File: config.mk
export PLATFORM = asap7
export DESIGN_NAME = sin_phase_seq
export DESIGN_NICKNAME = d
export VERILOG_FILES = /design/src/rtl/sin_phase_seq_pkg.sv /design/src/rtl/sin_quad_map.sv /design/src/rtl/sin_phase_seq.sv
export SDC_FILE = /design/constraint.sdc
export NUM_CORES = 1
export LEC_CHECK = 0
export CORE_AREA = 1 1 11.5 11.7
export CORNER = BC
export DETAILED_ROUTE_END_ITERATION = 7
export DIE_AREA = 0 0 12.5 12.7
export DONT_BUFFER_PORTS = 1
export HOLD_SLACK_MARGIN = 6.0
export SYNTH_ARGS = -nofsm -noshare
export SYNTH_HDL_FRONTEND = slang
export SYNTH_SLANG_ARGS = --single-unit
export TNS_END_PERCENT = 100
File: constraint.sdc
# times in ps, capacitances in fF
create_clock -name clk -period 680 [get_ports clk]
set_input_delay 102 -clock clk [delete_from_list [all_inputs] [get_ports clk]]
set_output_delay 102 -clock clk [all_outputs]
set_load 3 [all_outputs]
File: src/rtl/sin_phase_seq_pkg.sv
// Purpose: shared synth constants, quadrant encoding and sample helpers for the sine voice.
// Latency: n/a (package, no logic).
// Backpressure: n/a.
// Build option: SIN_OFFSET_OUT_EN selects offset-binary samples (idle value 32)
// instead of two's complement (idle value 0).
package sin_phase_seq_pkg;

  localparam int NBIT_PHASE_IDX = 7;   // 128 phase points per period
  localparam int N_VAL_SIN      = 32;  // quarter-wave ROM depth
  localparam int QUAD_IDX_W     = 5;   // index within one quadrant
  localparam int ROM_ADDR_W     = 6;
  localparam int ROM_DATA_W     = 6;
  localparam int SAMPLE_W       = 7;

  // Quadrant = top two bits of the phase index.
  typedef enum logic [1:0] {
    QUAD_RISE_POS = 2'd0,  // 0..90 deg   : direct index
    QUAD_FALL_POS = 2'd1,  // 90..180 deg : mirrored index
    QUAD_FALL_NEG = 2'd2,  // 180..270 deg: direct index, negated
    QUAD_RISE_NEG = 2'd3   // 270..360 deg: mirrored index, negated
  } quad_e;

  typedef struct packed {
    logic [ROM_ADDR_W-1:0] addr;
    logic                  neg;
  } quad_map_t;

`ifdef SIN_OFFSET_OUT_EN
  localparam logic [SAMPLE_W-1:0] SAMPLE_IDLE = 7'd32;
`else
  localparam logic [SAMPLE_W-1:0] SAMPLE_IDLE = 7'd0;
`endif

  // Rebuild a full-wave sample from a quarter-wave magnitude. Magnitude is at
  // most 31, so negation cannot overflow 7 bits. Adding SAMPLE_IDLE turns the
  // two's complement value into offset-binary when that build option is set.
  function automatic logic [SAMPLE_W-1:0] build_sample(input logic                  neg,
                                                       input logic [ROM_DATA_W-1:0] mag);
    logic [SAMPLE_W-1:0] mag_ext;
    logic [SAMPLE_W-1:0] val;
    mag_ext = {1'b0, mag};
    val     = neg ? (-mag_ext) : mag_ext;
    return val + SAMPLE_IDLE;
  endfunction

endpackage

File: src/rtl/sin_quad_map.sv
// Purpose: maps a 7-bit phase index to a quarter-wave ROM address plus negate flag.
// Latency: combinational, zero cycles.
// Backpressure: none (pure function of phase_idx).
// Ports: phase_idx in [6:0]; qmap out {addr[5:0], neg}, addr bit 5 always 0.
module sin_quad_map
  import sin_phase_seq_pkg::*;
(
  input  logic [NBIT_PHASE_IDX-1:0] phase_idx,
  output quad_map_t                 qmap
);

  quad_e                 quad;
  logic [QUAD_IDX_W-1:0] idx;
  logic [QUAD_IDX_W-1:0] idx_mirror;

  assign quad       = quad_e'(phase_idx[NBIT_PHASE_IDX-1 -: 2]);
  assign idx        = phase_idx[QUAD_IDX_W-1:0];
  assign idx_mirror = QUAD_IDX_W'(N_VAL_SIN - 1) - idx;

  always_comb begin
    qmap = '0;
    case (quad)
      QUAD_RISE_POS: begin qmap.addr = {1'b0, idx};        qmap.neg = 1'b0; end
      QUAD_FALL_POS: begin qmap.addr = {1'b0, idx_mirror}; qmap.neg = 1'b0; end
      QUAD_FALL_NEG: begin qmap.addr = {1'b0, idx};        qmap.neg = 1'b1; end
      QUAD_RISE_NEG: begin qmap.addr = {1'b0, idx_mirror}; qmap.neg = 1'b1; end
      default:       begin qmap.addr = '0;                 qmap.neg = 1'b0; end
    endcase
  end

endmodule

File: src/rtl/sin_phase_seq.sv
// Purpose: phase-accumulator sequencer driving a quarter-wave sine ROM, rebuilds full-wave samples.
// Latency: 2 cycles from sample_tick edge to sample_valid; one sample per cycle sustained.
// Backpressure: none; en=0 synchronously flushes the pipeline and restarts from phase 0.
// Ports: clk, rstn (async active-low), en, sample_tick, freq_word[FW_W-1:0],
//        rom_en/rom_addr[5:0] -> ROM, rom_data[5:0] <- ROM (registered, +1 cycle),
//        sample_out[6:0] + sample_valid -> mixer.
// Build option: SIN_OFFSET_OUT_EN gives offset-binary sample_out (see package).
module sin_phase_seq
  import sin_phase_seq_pkg::*;
#(
  parameter int PACC_W = 16,
  parameter int FW_W   = 16
) (
  input  logic                  clk,
  input  logic                  rstn,
  input  logic                  en,
  input  logic                  sample_tick,
  input  logic [FW_W-1:0]       freq_word,
  output logic                  rom_en,
  output logic [ROM_ADDR_W-1:0] rom_addr,
  input  logic [ROM_DATA_W-1:0] rom_data,
  output logic [SAMPLE_W-1:0]   sample_out,
  output logic                  sample_valid
);

  logic [PACC_W-1:0]         acc;
  logic [NBIT_PHASE_IDX-1:0] phase_idx;
  quad_map_t                 qmap;

  // Sign and valid travel alongside the ROM's own register stage.
  logic stage1_neg, stage1_vld;
  logic stage2_neg, stage2_vld;

  assign rom_en    = en;
  assign phase_idx = acc[PACC_W-1 -: NBIT_PHASE_IDX];

  sin_quad_map u_quad_map (
    .phase_idx (phase_idx),
    .qmap      (qmap)
  );

  always_ff @(posedge clk or negedge rstn) begin
    if (!rstn) begin
      acc          <= '0;
      rom_addr     <= '0;
      stage1_neg   <= 1'b0;
      stage1_vld   <= 1'b0;
      stage2_neg   <= 1'b0;
      stage2_vld   <= 1'b0;
      sample_out   <= SAMPLE_IDLE;
      sample_valid <= 1'b0;
    end else if (!en) begin
      // Disable discards anything in flight and parks at phase 0.
      acc          <= '0;
      rom_addr     <= '0;
      stage1_neg   <= 1'b0;
      stage1_vld   <= 1'b0;
      stage2_neg   <= 1'b0;
      stage2_vld   <= 1'b0;
      sample_out   <= SAMPLE_IDLE;
      sample_valid <= 1'b0;
    end else begin
      stage1_vld <= sample_tick;
      if (sample_tick) begin
        // Address comes from the pre-increment phase.
        rom_addr   <= qmap.addr;
        stage1_neg <= qmap.neg;
        acc        <= acc + PACC_W'(freq_word);
      end
      stage2_neg   <= stage1_neg;
      stage2_vld   <= stage1_vld;
      sample_valid <= stage2_vld;
      if (stage2_vld) begin
        sample_out <= build_sample(stage2_neg, rom_data);
      end
    end
  end

endmodule

* Word-level counts from Yosys, hierarchy flattened
Cells that the tools add are included.
** Word-level totals
- Input port bits :: 26
- Register bits :: 34
- Output and inout port bits :: 15
- Word-level logic and storage cells :: 31
** Cells by class
- Equal/unequal tests :: 5
- Reduce and logical (&&, ||, !) cells :: 1
- Multiplexer cells :: 14
- $add $sub $neg :: 3
** Operator list (count)
- $mux W16 :: 2
- $pmux W7 S4 :: 1
- $mux W7 :: 3
- $add A16 B16 Y16 :: 1
- $mux W6 :: 2
- $neg A6 Y7 :: 1
- $mux W1 :: 6
- $sub A5 B5 Y5 const A :: 1
- $eq A2 B2 Y1 const B :: 2
- $ne A2 B1 Y1 const B :: 2
- $eq A2 B1 Y1 const B :: 1
- $logic_not A2 Y1 :: 1

* Longest topological paths before layout
Gate-level depths: netlist of the first run.
- Depth after elaboration :: 4
- Gate-level depth with buffers :: 11
- Depth with buffers taken out :: 11

* Cells and area by module
Synthesis of the first run repeated with hierarchy kept, for this count alone.
** Second synthesis, totals
- Cells, all modules :: 330
- Area, all modules :: 42.967 sq um
** Modules (own cells, without submodules)
- sin_phase_seq :: area an instance 41.976 sq um, times used 1, seq. area each 12.889 sq um, cells an instance 322
- sin_quad_map :: area an instance 0.991 sq um, times used 1, seq. area each 0.000 sq um, cells an instance 8

* Least setup slack after synthesis of the first run
OpenSTA, ideal clock, no wires.
- Path type :: input to register
- Start point :: input freq_word[0]
- End point :: register acc[12]
- Arrival time :: 289.8 ps
- Path buffers :: 0
- Setup time :: 14.7 ps
- Path slack :: 375.4 ps
- Data required time :: 665.3 ps
- Stages :: 10
- Cells stage by stage :: AND2x2 -> FAx1 -> INVx1 -> MAJx2 -> AO211x2 -> AND3x1 -> OR3x2 -> XOR2x2 -> AND4x1 -> AO21x1
** Between the ends
- Word-level cells in the longest chain between the ends :: 3
** Ends and longest elaborated chain
- start: declaration :: line sin_phase_seq.sv:18 : input logic [FW_W-1:0] freq_word,
- $add A16 B16 Y16 :: line sin_phase_seq.sv:68 : acc <= acc + PACC_W'(freq_word);
- $mux W16 :: line sin_phase_seq.sv:64 : if (sample_tick) begin
- $mux W16 :: line sin_phase_seq.sv:52 : end else if (!en) begin
- end signal: assignment :: line sin_phase_seq.sv:68
- end: declaration :: line sin_phase_seq.sv:26 : logic [PACC_W-1:0] acc;
Every way passes these cells. The select of a mux whose other input is x is not followed.
A chain may end at the register's enable or synchronous reset.

* Worst setup path in the final report of the first run
Same ends and word-level chain as after synthesis.

==> out/metrics.yaml, run 1 <==
outcome: "complete, no violations"
grt_usage: 0.0565
clk_pin_slew_ps: 23
p_switching_mw: 0.0720
swShare: 0.347
p_comb_frac: 0.407
final_common_cell: "INVx1"
hp-class: "in2async"
route.antenna.remaining_nets: 0
cts_hold_buf: 0
cellInternalPower_mw: 0.136
r2r_slack_ps: 407
drc: 0
wl_um: 711
clk_latency_ps: 39
netlist_top_cells_area: "DFFASRHQNx1 31%, XNOR2x2 9.7%, AND2x2 6.4%"
synthFlopType: "DFFASRHQNx1"
num-fill-cells: 553
pwr-share-clk: 0.276
die_y_um: 12.7
top_level_ports: 41
synth_cell_types: 37
dpl.hpwl_um: 536
synth_top_cell_by_area: "DFFASRHQNx1"
stdcell_area_um2: 43.5
period_needed_ps: 273
coreArea_um2: 110
seq_area_frac_synth: 0.314
synth_top_area_frac: 0.314
r2r_cells: 11
wl_per_cell_um: 1.71
crit_chain: "AND2x2 -> FAx1 -> INVx1 -> MAJx2 -> AO211x2 -> AND3x1 -> OR3x2 -> XOR2x2 -> AND4x1 -> AO21x1"
drt_iter0_drc: 45
setup_ws_ps: 407
synth-async-reset-ratio: 1.00
tightest_slew_ps: 79.6
die_w_um: 12.5
first_pass_iters: 4
path_class: "in2reg"
peakVddDrop_mv: 1.37
cts_root_buf: "BUFx2"
relSlewSlack: 0.751
fin_crit_sh: 0.402
cts_setup_buffers: 0
drive_above_1_share: 0.368
ctsResizeCount: 0
dpl-instance-area_um2: 42.6
multiInputGateArea_um2: 24.2
timing.rr.end: "acc[12]"
ys_ff_latch: 33
synth_area_per_cell_um2: 0.129
syn_to_final_growth_pct: 9.31
clock_path_buffers: 2
p_leak_nw: 24.8
fp-row-count: 39
cts_tree: "done"
slowest_stage: "OR3x2"
cp.arrival_ps: 299
power.density_nw_per_um2: 4770
final_cell_mix: "43 x INVx1, 33 x DFFASRHQNx1, 33 x TIEHIx1, 29 x AND2x2, 27 x NAND2x1"
syn_inst: 309
cts.sinks: 33
hold_viol: 0
vias: 2626
syn_area_um2: 39.8
rsz0062_at_grt: "no"
setup_viol: 0
pwr-share-seq: 0.317
required_ps: 706
crit_path_end_kind: "flip-flop"
finalMaxSlewViolations: 0
worstSetupStartpointType: "primary input"
grt_pass1_wl_mm: 1.14
ctsHtreeMaxLevel: 2
io_buffers: 0
yosysWarningCount: 1
crit_path_max_incr_delay_ps: 30
cts_buffers: 5
worstPathMaxFanout: 4
drv_cap: 0
place_ws_ps: 366
fin_setup_tns_ps: 0
seqCellArea_um2: 12.5
gp_congestion: 0.513
avgViaCountPerCell: 6.33
timing.rr.start: "acc[0]"
timing.critical_path.buf_inv: 1
dieArea_um2: 159
grt_overflow: 0
grt_pass1_vias: 2428
diodes: 0
grt_max_degree: 37
start_util: 0.363
final_nets: 363
skew_ps: 2.99
path_delay_family: "simple AND/OR/NAND/NOR gates"
timing.fmax_mhz: 3660
## cell usage after synthesis, drive strengths merged, types with 2 or more instances
master     number
NAND3           2
AND2           29
NOR2            2
OA21           11
MAJ             8
AND3           23
OA211          21
BUF            12
AND4            4
OR4             2
INV            47
AO31            2
AO21           12
AOI21           9
OR3            12
OR2             5
NAND2          27
DFFASRHQN      33
XNOR2          28
OAI21           3
XOR2            5
AO211           2
## routing by layer
metal  vias to the layer above  wire length, um  global-route usage
M1                        1040                -                   -
M2                        1452              286               0.123
M3                         109              315               0.103
M4                          25               73              0.0298
M5                           0               36              0.0232
M6                           0                0                   0
M7                           -                0                   0
## power by group through the flow
| stage | clock network, mW | logic (mW) | registers (mW) |
|---|---|---|---|
| 6_report | 0.0573 | 0.0846 | 0.0658 |
| 5_1_grt | 0.0607 | 0.0884 | 0.0665 |
| 4_1_cts | 0.0588 | 0.0847 | 0.0659 |
| 3_5_place_dp | 0 | 0.0844 | 0.0675 |
| 3_3_place_gp | 0 | 0.0840 | 0.0674 |
| 2_1_floorplan | 0 | 0.0846 | 0.0652 |
## cells by family (layout without fill, tap and decap cells)
kind of cell / Yosys count / after routing / share of synthesized area
AOI/OAI and AO/OA: 67 / 67 / 0.203
xor gates and xnor gates: 33 / 33 / 0.134
adders and majority gates: 9 / 9 / 0.0315
buffers and inverters: 59 / 55 / 0.0751
DFF: 33 / 33 / 0.314
other: 2 / 34 / 0.00220
and+or+nand+nor: 106 / 106 / 0.240
## layout make-up
type                    instances  share of cell area
inverters                      47              0.0486
clock buffers                   8              0.0208
well taps                      78              0.0523
multi-input cells             215               0.557
flip-flops and latches         33               0.288
tie cells                      34              0.0342
## worst max-delay path by stage
stage	start	to	slack, ps	depth (start not counted)
floorplan	freq_word[0]	acc[12]	375	10
global placement	freq_word[0]	acc[12]	368	10
finish	freq_word[0]	acc[12]	407	10
CTS	acc[0]	acc[12]	406	11
detailed placement	freq_word[0]	acc[12]	366	10
global route	acc[0]	acc[12]	397	11
## per-stage QoR
step	power [mW]	cells	hold slack [ps]	util
after floorplan	0.150	341	42.6	-
after global placement	0.151	407	43.8	0.388
after detailed placement	0.152	407	44.2	0.388
after CTS	0.209	415	40.6	0.396
after global routing	0.216	415	38.6	0.396
final	0.208	415	42.4	0.396
## state kept, by name (all words and copies together) (netlist names)
name          cells
stage2_neg        1
stage2_vld        1
sample_out        7
acc              16
sample_valid      1
rom_addr          5
stage1_neg        1
stage1_vld        1
(Power assumes the default switching activity.)
==> inputs of run 2 (changes only) <==
==> constraint.sdc (replaced) <==
# times in ps, capacitances in fF
create_clock -name clk -period 275 [get_ports clk]
set_input_delay 41.25 -clock clk [delete_from_list [all_inputs] [get_ports clk]]
set_output_delay 41.25 -clock clk [all_outputs]
set_load 3 [all_outputs]
==> out/metrics.yaml, run 2 (synthesized netlist as in run 1, its figures left out) <==
dpl.hpwl_um: 547  # +2.1%
finalMaxSlewViolations: 0  # unchanged
fin_crit_sh: 0.963
final_nets: 368  # +1.4%
largestRegisters: "acc: 16 flops, sample_out: 7 flops, rom_addr: 5 flops"
top_level_ports: 41  # unchanged
p_leak_nw: 25.2  # +1.6%
hold_viol: 0  # unchanged
outcome: "complete, no violations"
start_util: 0.363  # unchanged
ctsHtreeMaxLevel: 2  # unchanged
period_needed_ps: 265
diodes: 0  # unchanged
avgViaCountPerCell: 6.29  # -0.66%
grt_max_degree: 34  # -8.1%
gp_congestion: 0.517  # +0.88%
num-fill-cells: 584  # +5.6%
wl_um: 743  # +4.5%
wl_per_cell_um: 1.77  # +3.3%
fin_setup_tns_ps: 0  # unchanged
largest_reg_flops: 16  # unchanged
crit_path_end_kind: "flip-flop"
grt_pass1_vias: 2434  # +0.25%
tightest_slew_ps: 107  # +27.3 ps
clk_pin_slew_ps: 27  # +4 ps
io_buffers: 0  # unchanged
syn_to_final_growth_pct: 10.4
multiInputGateArea_um2: 24.2  # unchanged
hold_start: "sample_tick"
route.antenna.remaining_nets: 0  # unchanged
cts_buffers: 5  # unchanged
path_class: "reg2reg"
p_switching_mw: 0.188  # +160%
peakVddDrop_mv: 3.33  # +140%
drt_iter0_drc: 33  # -27%
ctsResizeCount: 0  # unchanged
cp.arrival_ps: 292  # -7 ps
cts_root_buf: "BUFx2"
relSlewSlack: 0.666  # -0.0855
crit_start: "acc[0]"
grt_pass1_wl_mm: 1.20  # +5.1%
first_pass_iters: 5  # +1
hp-class: "in2reg"
clk_latency_ps: 39  # about the same
drc: 0  # unchanged
top_register: "acc"
clock_path_buffers: 2  # unchanged
timing.fmax_mhz: 3770
drive_above_1_share: 0.377  # +0.00924
grt_overflow: 0  # unchanged
coreArea_um2: 110  # unchanged
drv_cap: 0  # unchanged
power.density_nw_per_um2: 12000  # +150%
cts_tree: "done"
vias: 2640  # +0.53%
worstSetupStartpointType: "flip-flop"
setup_viol: 0  # unchanged
rsz0062_at_grt: "no"
required_ps: 302  # -403 ps
p_comb_frac: 0.420  # +0.013
stdcell_count: 420  # +1.2%
timing.rr.start: "acc[0]"
final_common_cell: "INVx1"
die_y_um: 12.7  # unchanged
die_w_um: 12.5  # unchanged
pwr-share-seq: 0.304  # -0.013
final_cell_mix: "43 x INVx1, 33 x DFFASRHQNx1, 33 x TIEHIx1, 29 x AND2x2, 27 x NAND2x1"
skew_ps: 3.91  # +0.912 ps
pwr-share-clk: 0.276  # about the same
dp.cells: 410  # +0.74%
worstPathMaxFanout: 4  # unchanged
cts.sinks: 33  # unchanged
swShare: 0.359  # +0.0120
seqCellArea_um2: 12.5  # unchanged
grt_usage: 0.0595  # +0.00297
cellInternalPower_mw: 0.337  # +150%
fp-row-count: 39  # unchanged
cts_setup_buffers: 0  # unchanged
dieArea_um2: 159  # unchanged
cts_hold_buf: 2  # +2
-- run 2: layer usage --
| layer | wire, um | track usage |
|---|---|---|
| M6 | 0 | 0 |
| M2 | 283 | 0.135 |
| M4 | 87 | 0.0287 |
| M5 | 27 | 0.0162 |
| M3 | 345 | 0.113 |
| M7 | 0 | 0 |
-- run 2: per-stage QoR --
step | hold WS, ps | total power, mW | setup WS [ps] | cell area [um^2] | util
floorplan | 24.3 | 0.370 | 17.6 | 41.2 | -
global placement | 25.0 | 0.377 | 16.2 | 42.9 | 0.391
detailed placement | 25.1 | 0.379 | 13.8 | 42.9 | 0.391
CTS | 7.29 | 0.530 | 9.34 | 43.9 | 0.400
global route | 7.37 | 0.548 | 0.982 | 43.9 | 0.400
finish | 8.31 | 0.525 | 10.1 | 43.9 | 0.400
-- run 2: path summary, 6_finish.rpt --
kind                       cells after the start  slack, ps          to
max                                           11         10     acc[12]
min                                            2          8     acc[12]
max reg2reg                                   11         10     acc[12]
min reg2reg                                    2         43  stage2_vld
max in group asynchronous                      1        236      acc[6]
min in group asynchronous                      1         19  stage1_vld
-- run 2: area by class of cell --
cell class | instances | area share
inverter | 47 | 0.0481
clock buffer | 7 | 0.0189
tie | 34 | 0.0339
multi-input combinational | 215 | 0.551
sequential | 33 | 0.285
clock inverter | 1 | 0.00199
tap | 78 | 0.0518
timing repair buffer | 5 | 0.00929
-- run 2: worst max-delay path, stage by stage, from the launching register on --
cell	delay, ps
DFFASRHQNx1	49
INVx1	11
AND2x2	18
FAx1	20
INVx1	9
MAJx2	22
AO211x2	22
AND3x1	14
OR3x2	26
XOR2x2	27
AND4x1	22
AO21x1	12
-- run 2: power groups by stage --
| stage | registers (mW) | logic, mW | clock network [mW] |
|---|---|---|---|
| 6_report | 0.160 | 0.221 | 0.145 |
| 5_1_grt | 0.161 | 0.232 | 0.154 |
| 4_1_cts | 0.160 | 0.222 | 0.148 |
| 3_5_place_dp | 0.164 | 0.215 | 0 |
| 3_3_place_gp | 0.163 | 0.214 | 0 |
| 2_1_floorplan | 0.161 | 0.209 | 0 |
==> inputs of run 3 (changes only) <==
==> constraint.sdc (replaced) <==
# times in ps, capacitances in fF
create_clock -name clk -period 298 [get_ports clk]
set_input_delay 44.7 -clock clk [delete_from_list [all_inputs] [get_ports clk]]
set_output_delay 44.7 -clock clk [all_outputs]
set_load 3 [all_outputs]
==> out/metrics.yaml, run 3 (synthesized netlist as in run 1, its figures left out) <==
clk_pin_slew_ps: 28  # about the same
relSlewSlack: 0.659  # -0.00714
dpl-instance-area_um2: 42.7  # -0.41%
drt_iter0_drc: 46  # +39%
crit_chain: "INVx1 -> AND2x2 -> FAx1 -> INVx1 -> MAJx2 -> AO211x2 -> AND3x1 -> OR3x2 -> XOR2x2 -> AND4x1 -> AO21x1"
grt_usage: 0.0588  # -0.000631
final_util: 0.397  # -0.00359
period_needed_ps: 274  # +8.76 ps
final_cell_mix: "43 x INVx1, 33 x DFFASRHQNx1, 33 x TIEHIx1, 29 x AND2x2, 27 x NAND2x1"
largestRegisters: "acc: 16 flops, sample_out: 7 flops, rom_addr: 5 flops"
p_switching_mw: 0.179  # -5.0%
pwr-share-seq: 0.330  # +0.026
p_leak_nw: 24.7  # -1.9%
cellInternalPower_mw: 0.269  # -20%
required_ps: 325  # +23 ps
final_nets: 367  # -0.27%
cts_tree: "done"
die_y_um: 12.7  # unchanged
vias: 2632  # -0.30%
hp-class: "in2reg"
cts_root_buf: "BUFx2"
top_register: "acc"
gp_congestion: 0.519  # +0.25%
start_util: 0.363  # unchanged
largest_reg_flops: 16  # unchanged
diodes: 0  # unchanged
drv_cap: 0  # unchanged
ctsHtreeMaxLevel: 2  # unchanged
crit_path_max_incr_delay_ps: 49  # about the same
grt_pass1_vias: 2510  # +3.1%
peakVddDrop_mv: 2.66  # -20%
r2r_slack_ps: 24  # +14 ps
pwr-share-clk: 0.220  # -0.056
wl_m2_um: 299  # +5.7%
rsz0062_at_grt: "no"
cts_buffers: 5  # unchanged
setup_ws_ps: 24.3  # +14.2 ps
p_total_mw: 0.448  # -15%
worstSetupStartpointType: "flip-flop"
dieArea_um2: 159  # unchanged
fin_crit_sh: 0.918  # -0.0450
avgViaCountPerCell: 6.28  # about the same
coreArea_um2: 110  # unchanged
swShare: 0.400  # +0.0410
cts.sinks: 33  # unchanged
skew_ps: 3.95  # +0.0382 ps
worstPathMaxFanout: 4  # unchanged
stdcell_area_um2: 43.5  # -0.90%
wl_m3_um: 342  # -0.87%
slowest_stage: "DFFASRHQNx1"
dp.cells: 408  # -0.49%
drive_above_1_share: 0.375  # -0.00183
fin_setup_tns_ps: 0  # unchanged
power.density_nw_per_um2: 10300  # -14%
hold-worst-slack_ps: 11.6  # +3.33 ps
finalMaxSlewViolations: 0  # unchanged
fp-row-count: 39  # unchanged
syn_to_final_growth_pct: 9.38
place_ws_ps: 31.3  # +17.6 ps
outcome: "complete, no violations"
wl_per_cell_um: 1.79  # +1.0%
p_comb_frac: 0.450  # +0.030
wl_um: 749  # +0.81%
dpl.hpwl_um: 547  # about the same
io_buffers: 0  # unchanged
cp.arrival_ps: 301  # +8 ps
final_common_cell: "INVx1"
route.antenna.remaining_nets: 0  # unchanged
top_level_ports: 41  # unchanged
timing.fmax_mhz: 3650  # -3.2%
first_pass_iters: 2  # -3
clk_latency_ps: 40  # about the same
grt_pass1_wl_mm: 1.19  # -1.1%
clock_path_buffers: 2  # unchanged
setup_viol: 0  # unchanged
die_w_um: 12.5  # unchanged
path_class: "reg2reg"
grt_max_degree: 34  # unchanged
ctsResizeCount: 0  # unchanged
wl_m4_um: 77  # -11%
hold_viol: 0  # unchanged
timing.critical_path.buf_inv: 2  # unchanged
tightest_slew_ps: 109  # +2.29 ps
drc: 0  # unchanged
crit_top_cell: "INVx1"
path_delay_family: "simple AND/OR/NAND/NOR gates"
stdcell_count: 419  # -0.24%
grt_overflow: 0  # unchanged
crit_path_end_kind: "flip-flop"
run 3: cell count changes in the layout (fill, tap and decap cells not counted):
cell and delta:
BUFx3 -2, INVx5 +1, BUFx2 +1, INVx3 +1, BUFx12 -2
run 3: timing repair:
action,in CTS,in global routing
setup buffers,0,0
hold endpoints to repair,44,0
hold buffers,3,0
run 3: cell type report:
type,instances,area (um^2)
inverters,47,2.11
multi-input cells,215,24.2
flip-flops and latches,33,12.5
fillers,563,66.2
well taps,78,2.27
clock buffers,5,0.365
repair buffers,4,0.306
clock inverters,3,0.262
tie cells,34,1.49
run 3: routing by layer:
layer / share of wire / up-vias / track usage
M7: 0 / - / 0
M6: 0 / 0 / 0
M5: 0.040 / 0 / 0.0185
M4: 0.10 / 23 / 0.0295
M3: 0.46 / 111 / 0.115
M2: 0.40 / 1451 / 0.127
M1: - / 1047 / -
run 3: power by group through the flow:
stage	clock network (mW)	logic, mW	registers, mW
2_1_floorplan	0	0.193	0.149
3_3_place_gp	0	0.195	0.151
3_5_place_dp	0	0.196	0.152
4_1_cts	0.101	0.202	0.148
5_1_grt	0.107	0.211	0.149
6_report	0.0984	0.202	0.148
run 3: worst paths after layout:
path,startpoint,endpoint,cells after the start
max reg2reg,acc[0],acc[12],11
min in group asynchronous,rstn,sample_out[2],1
max,acc[0],acc[12],11
min,sample_tick,acc[12],2
min reg2reg,stage1_vld,stage2_vld,2
max in group asynchronous,rstn,acc[13],1
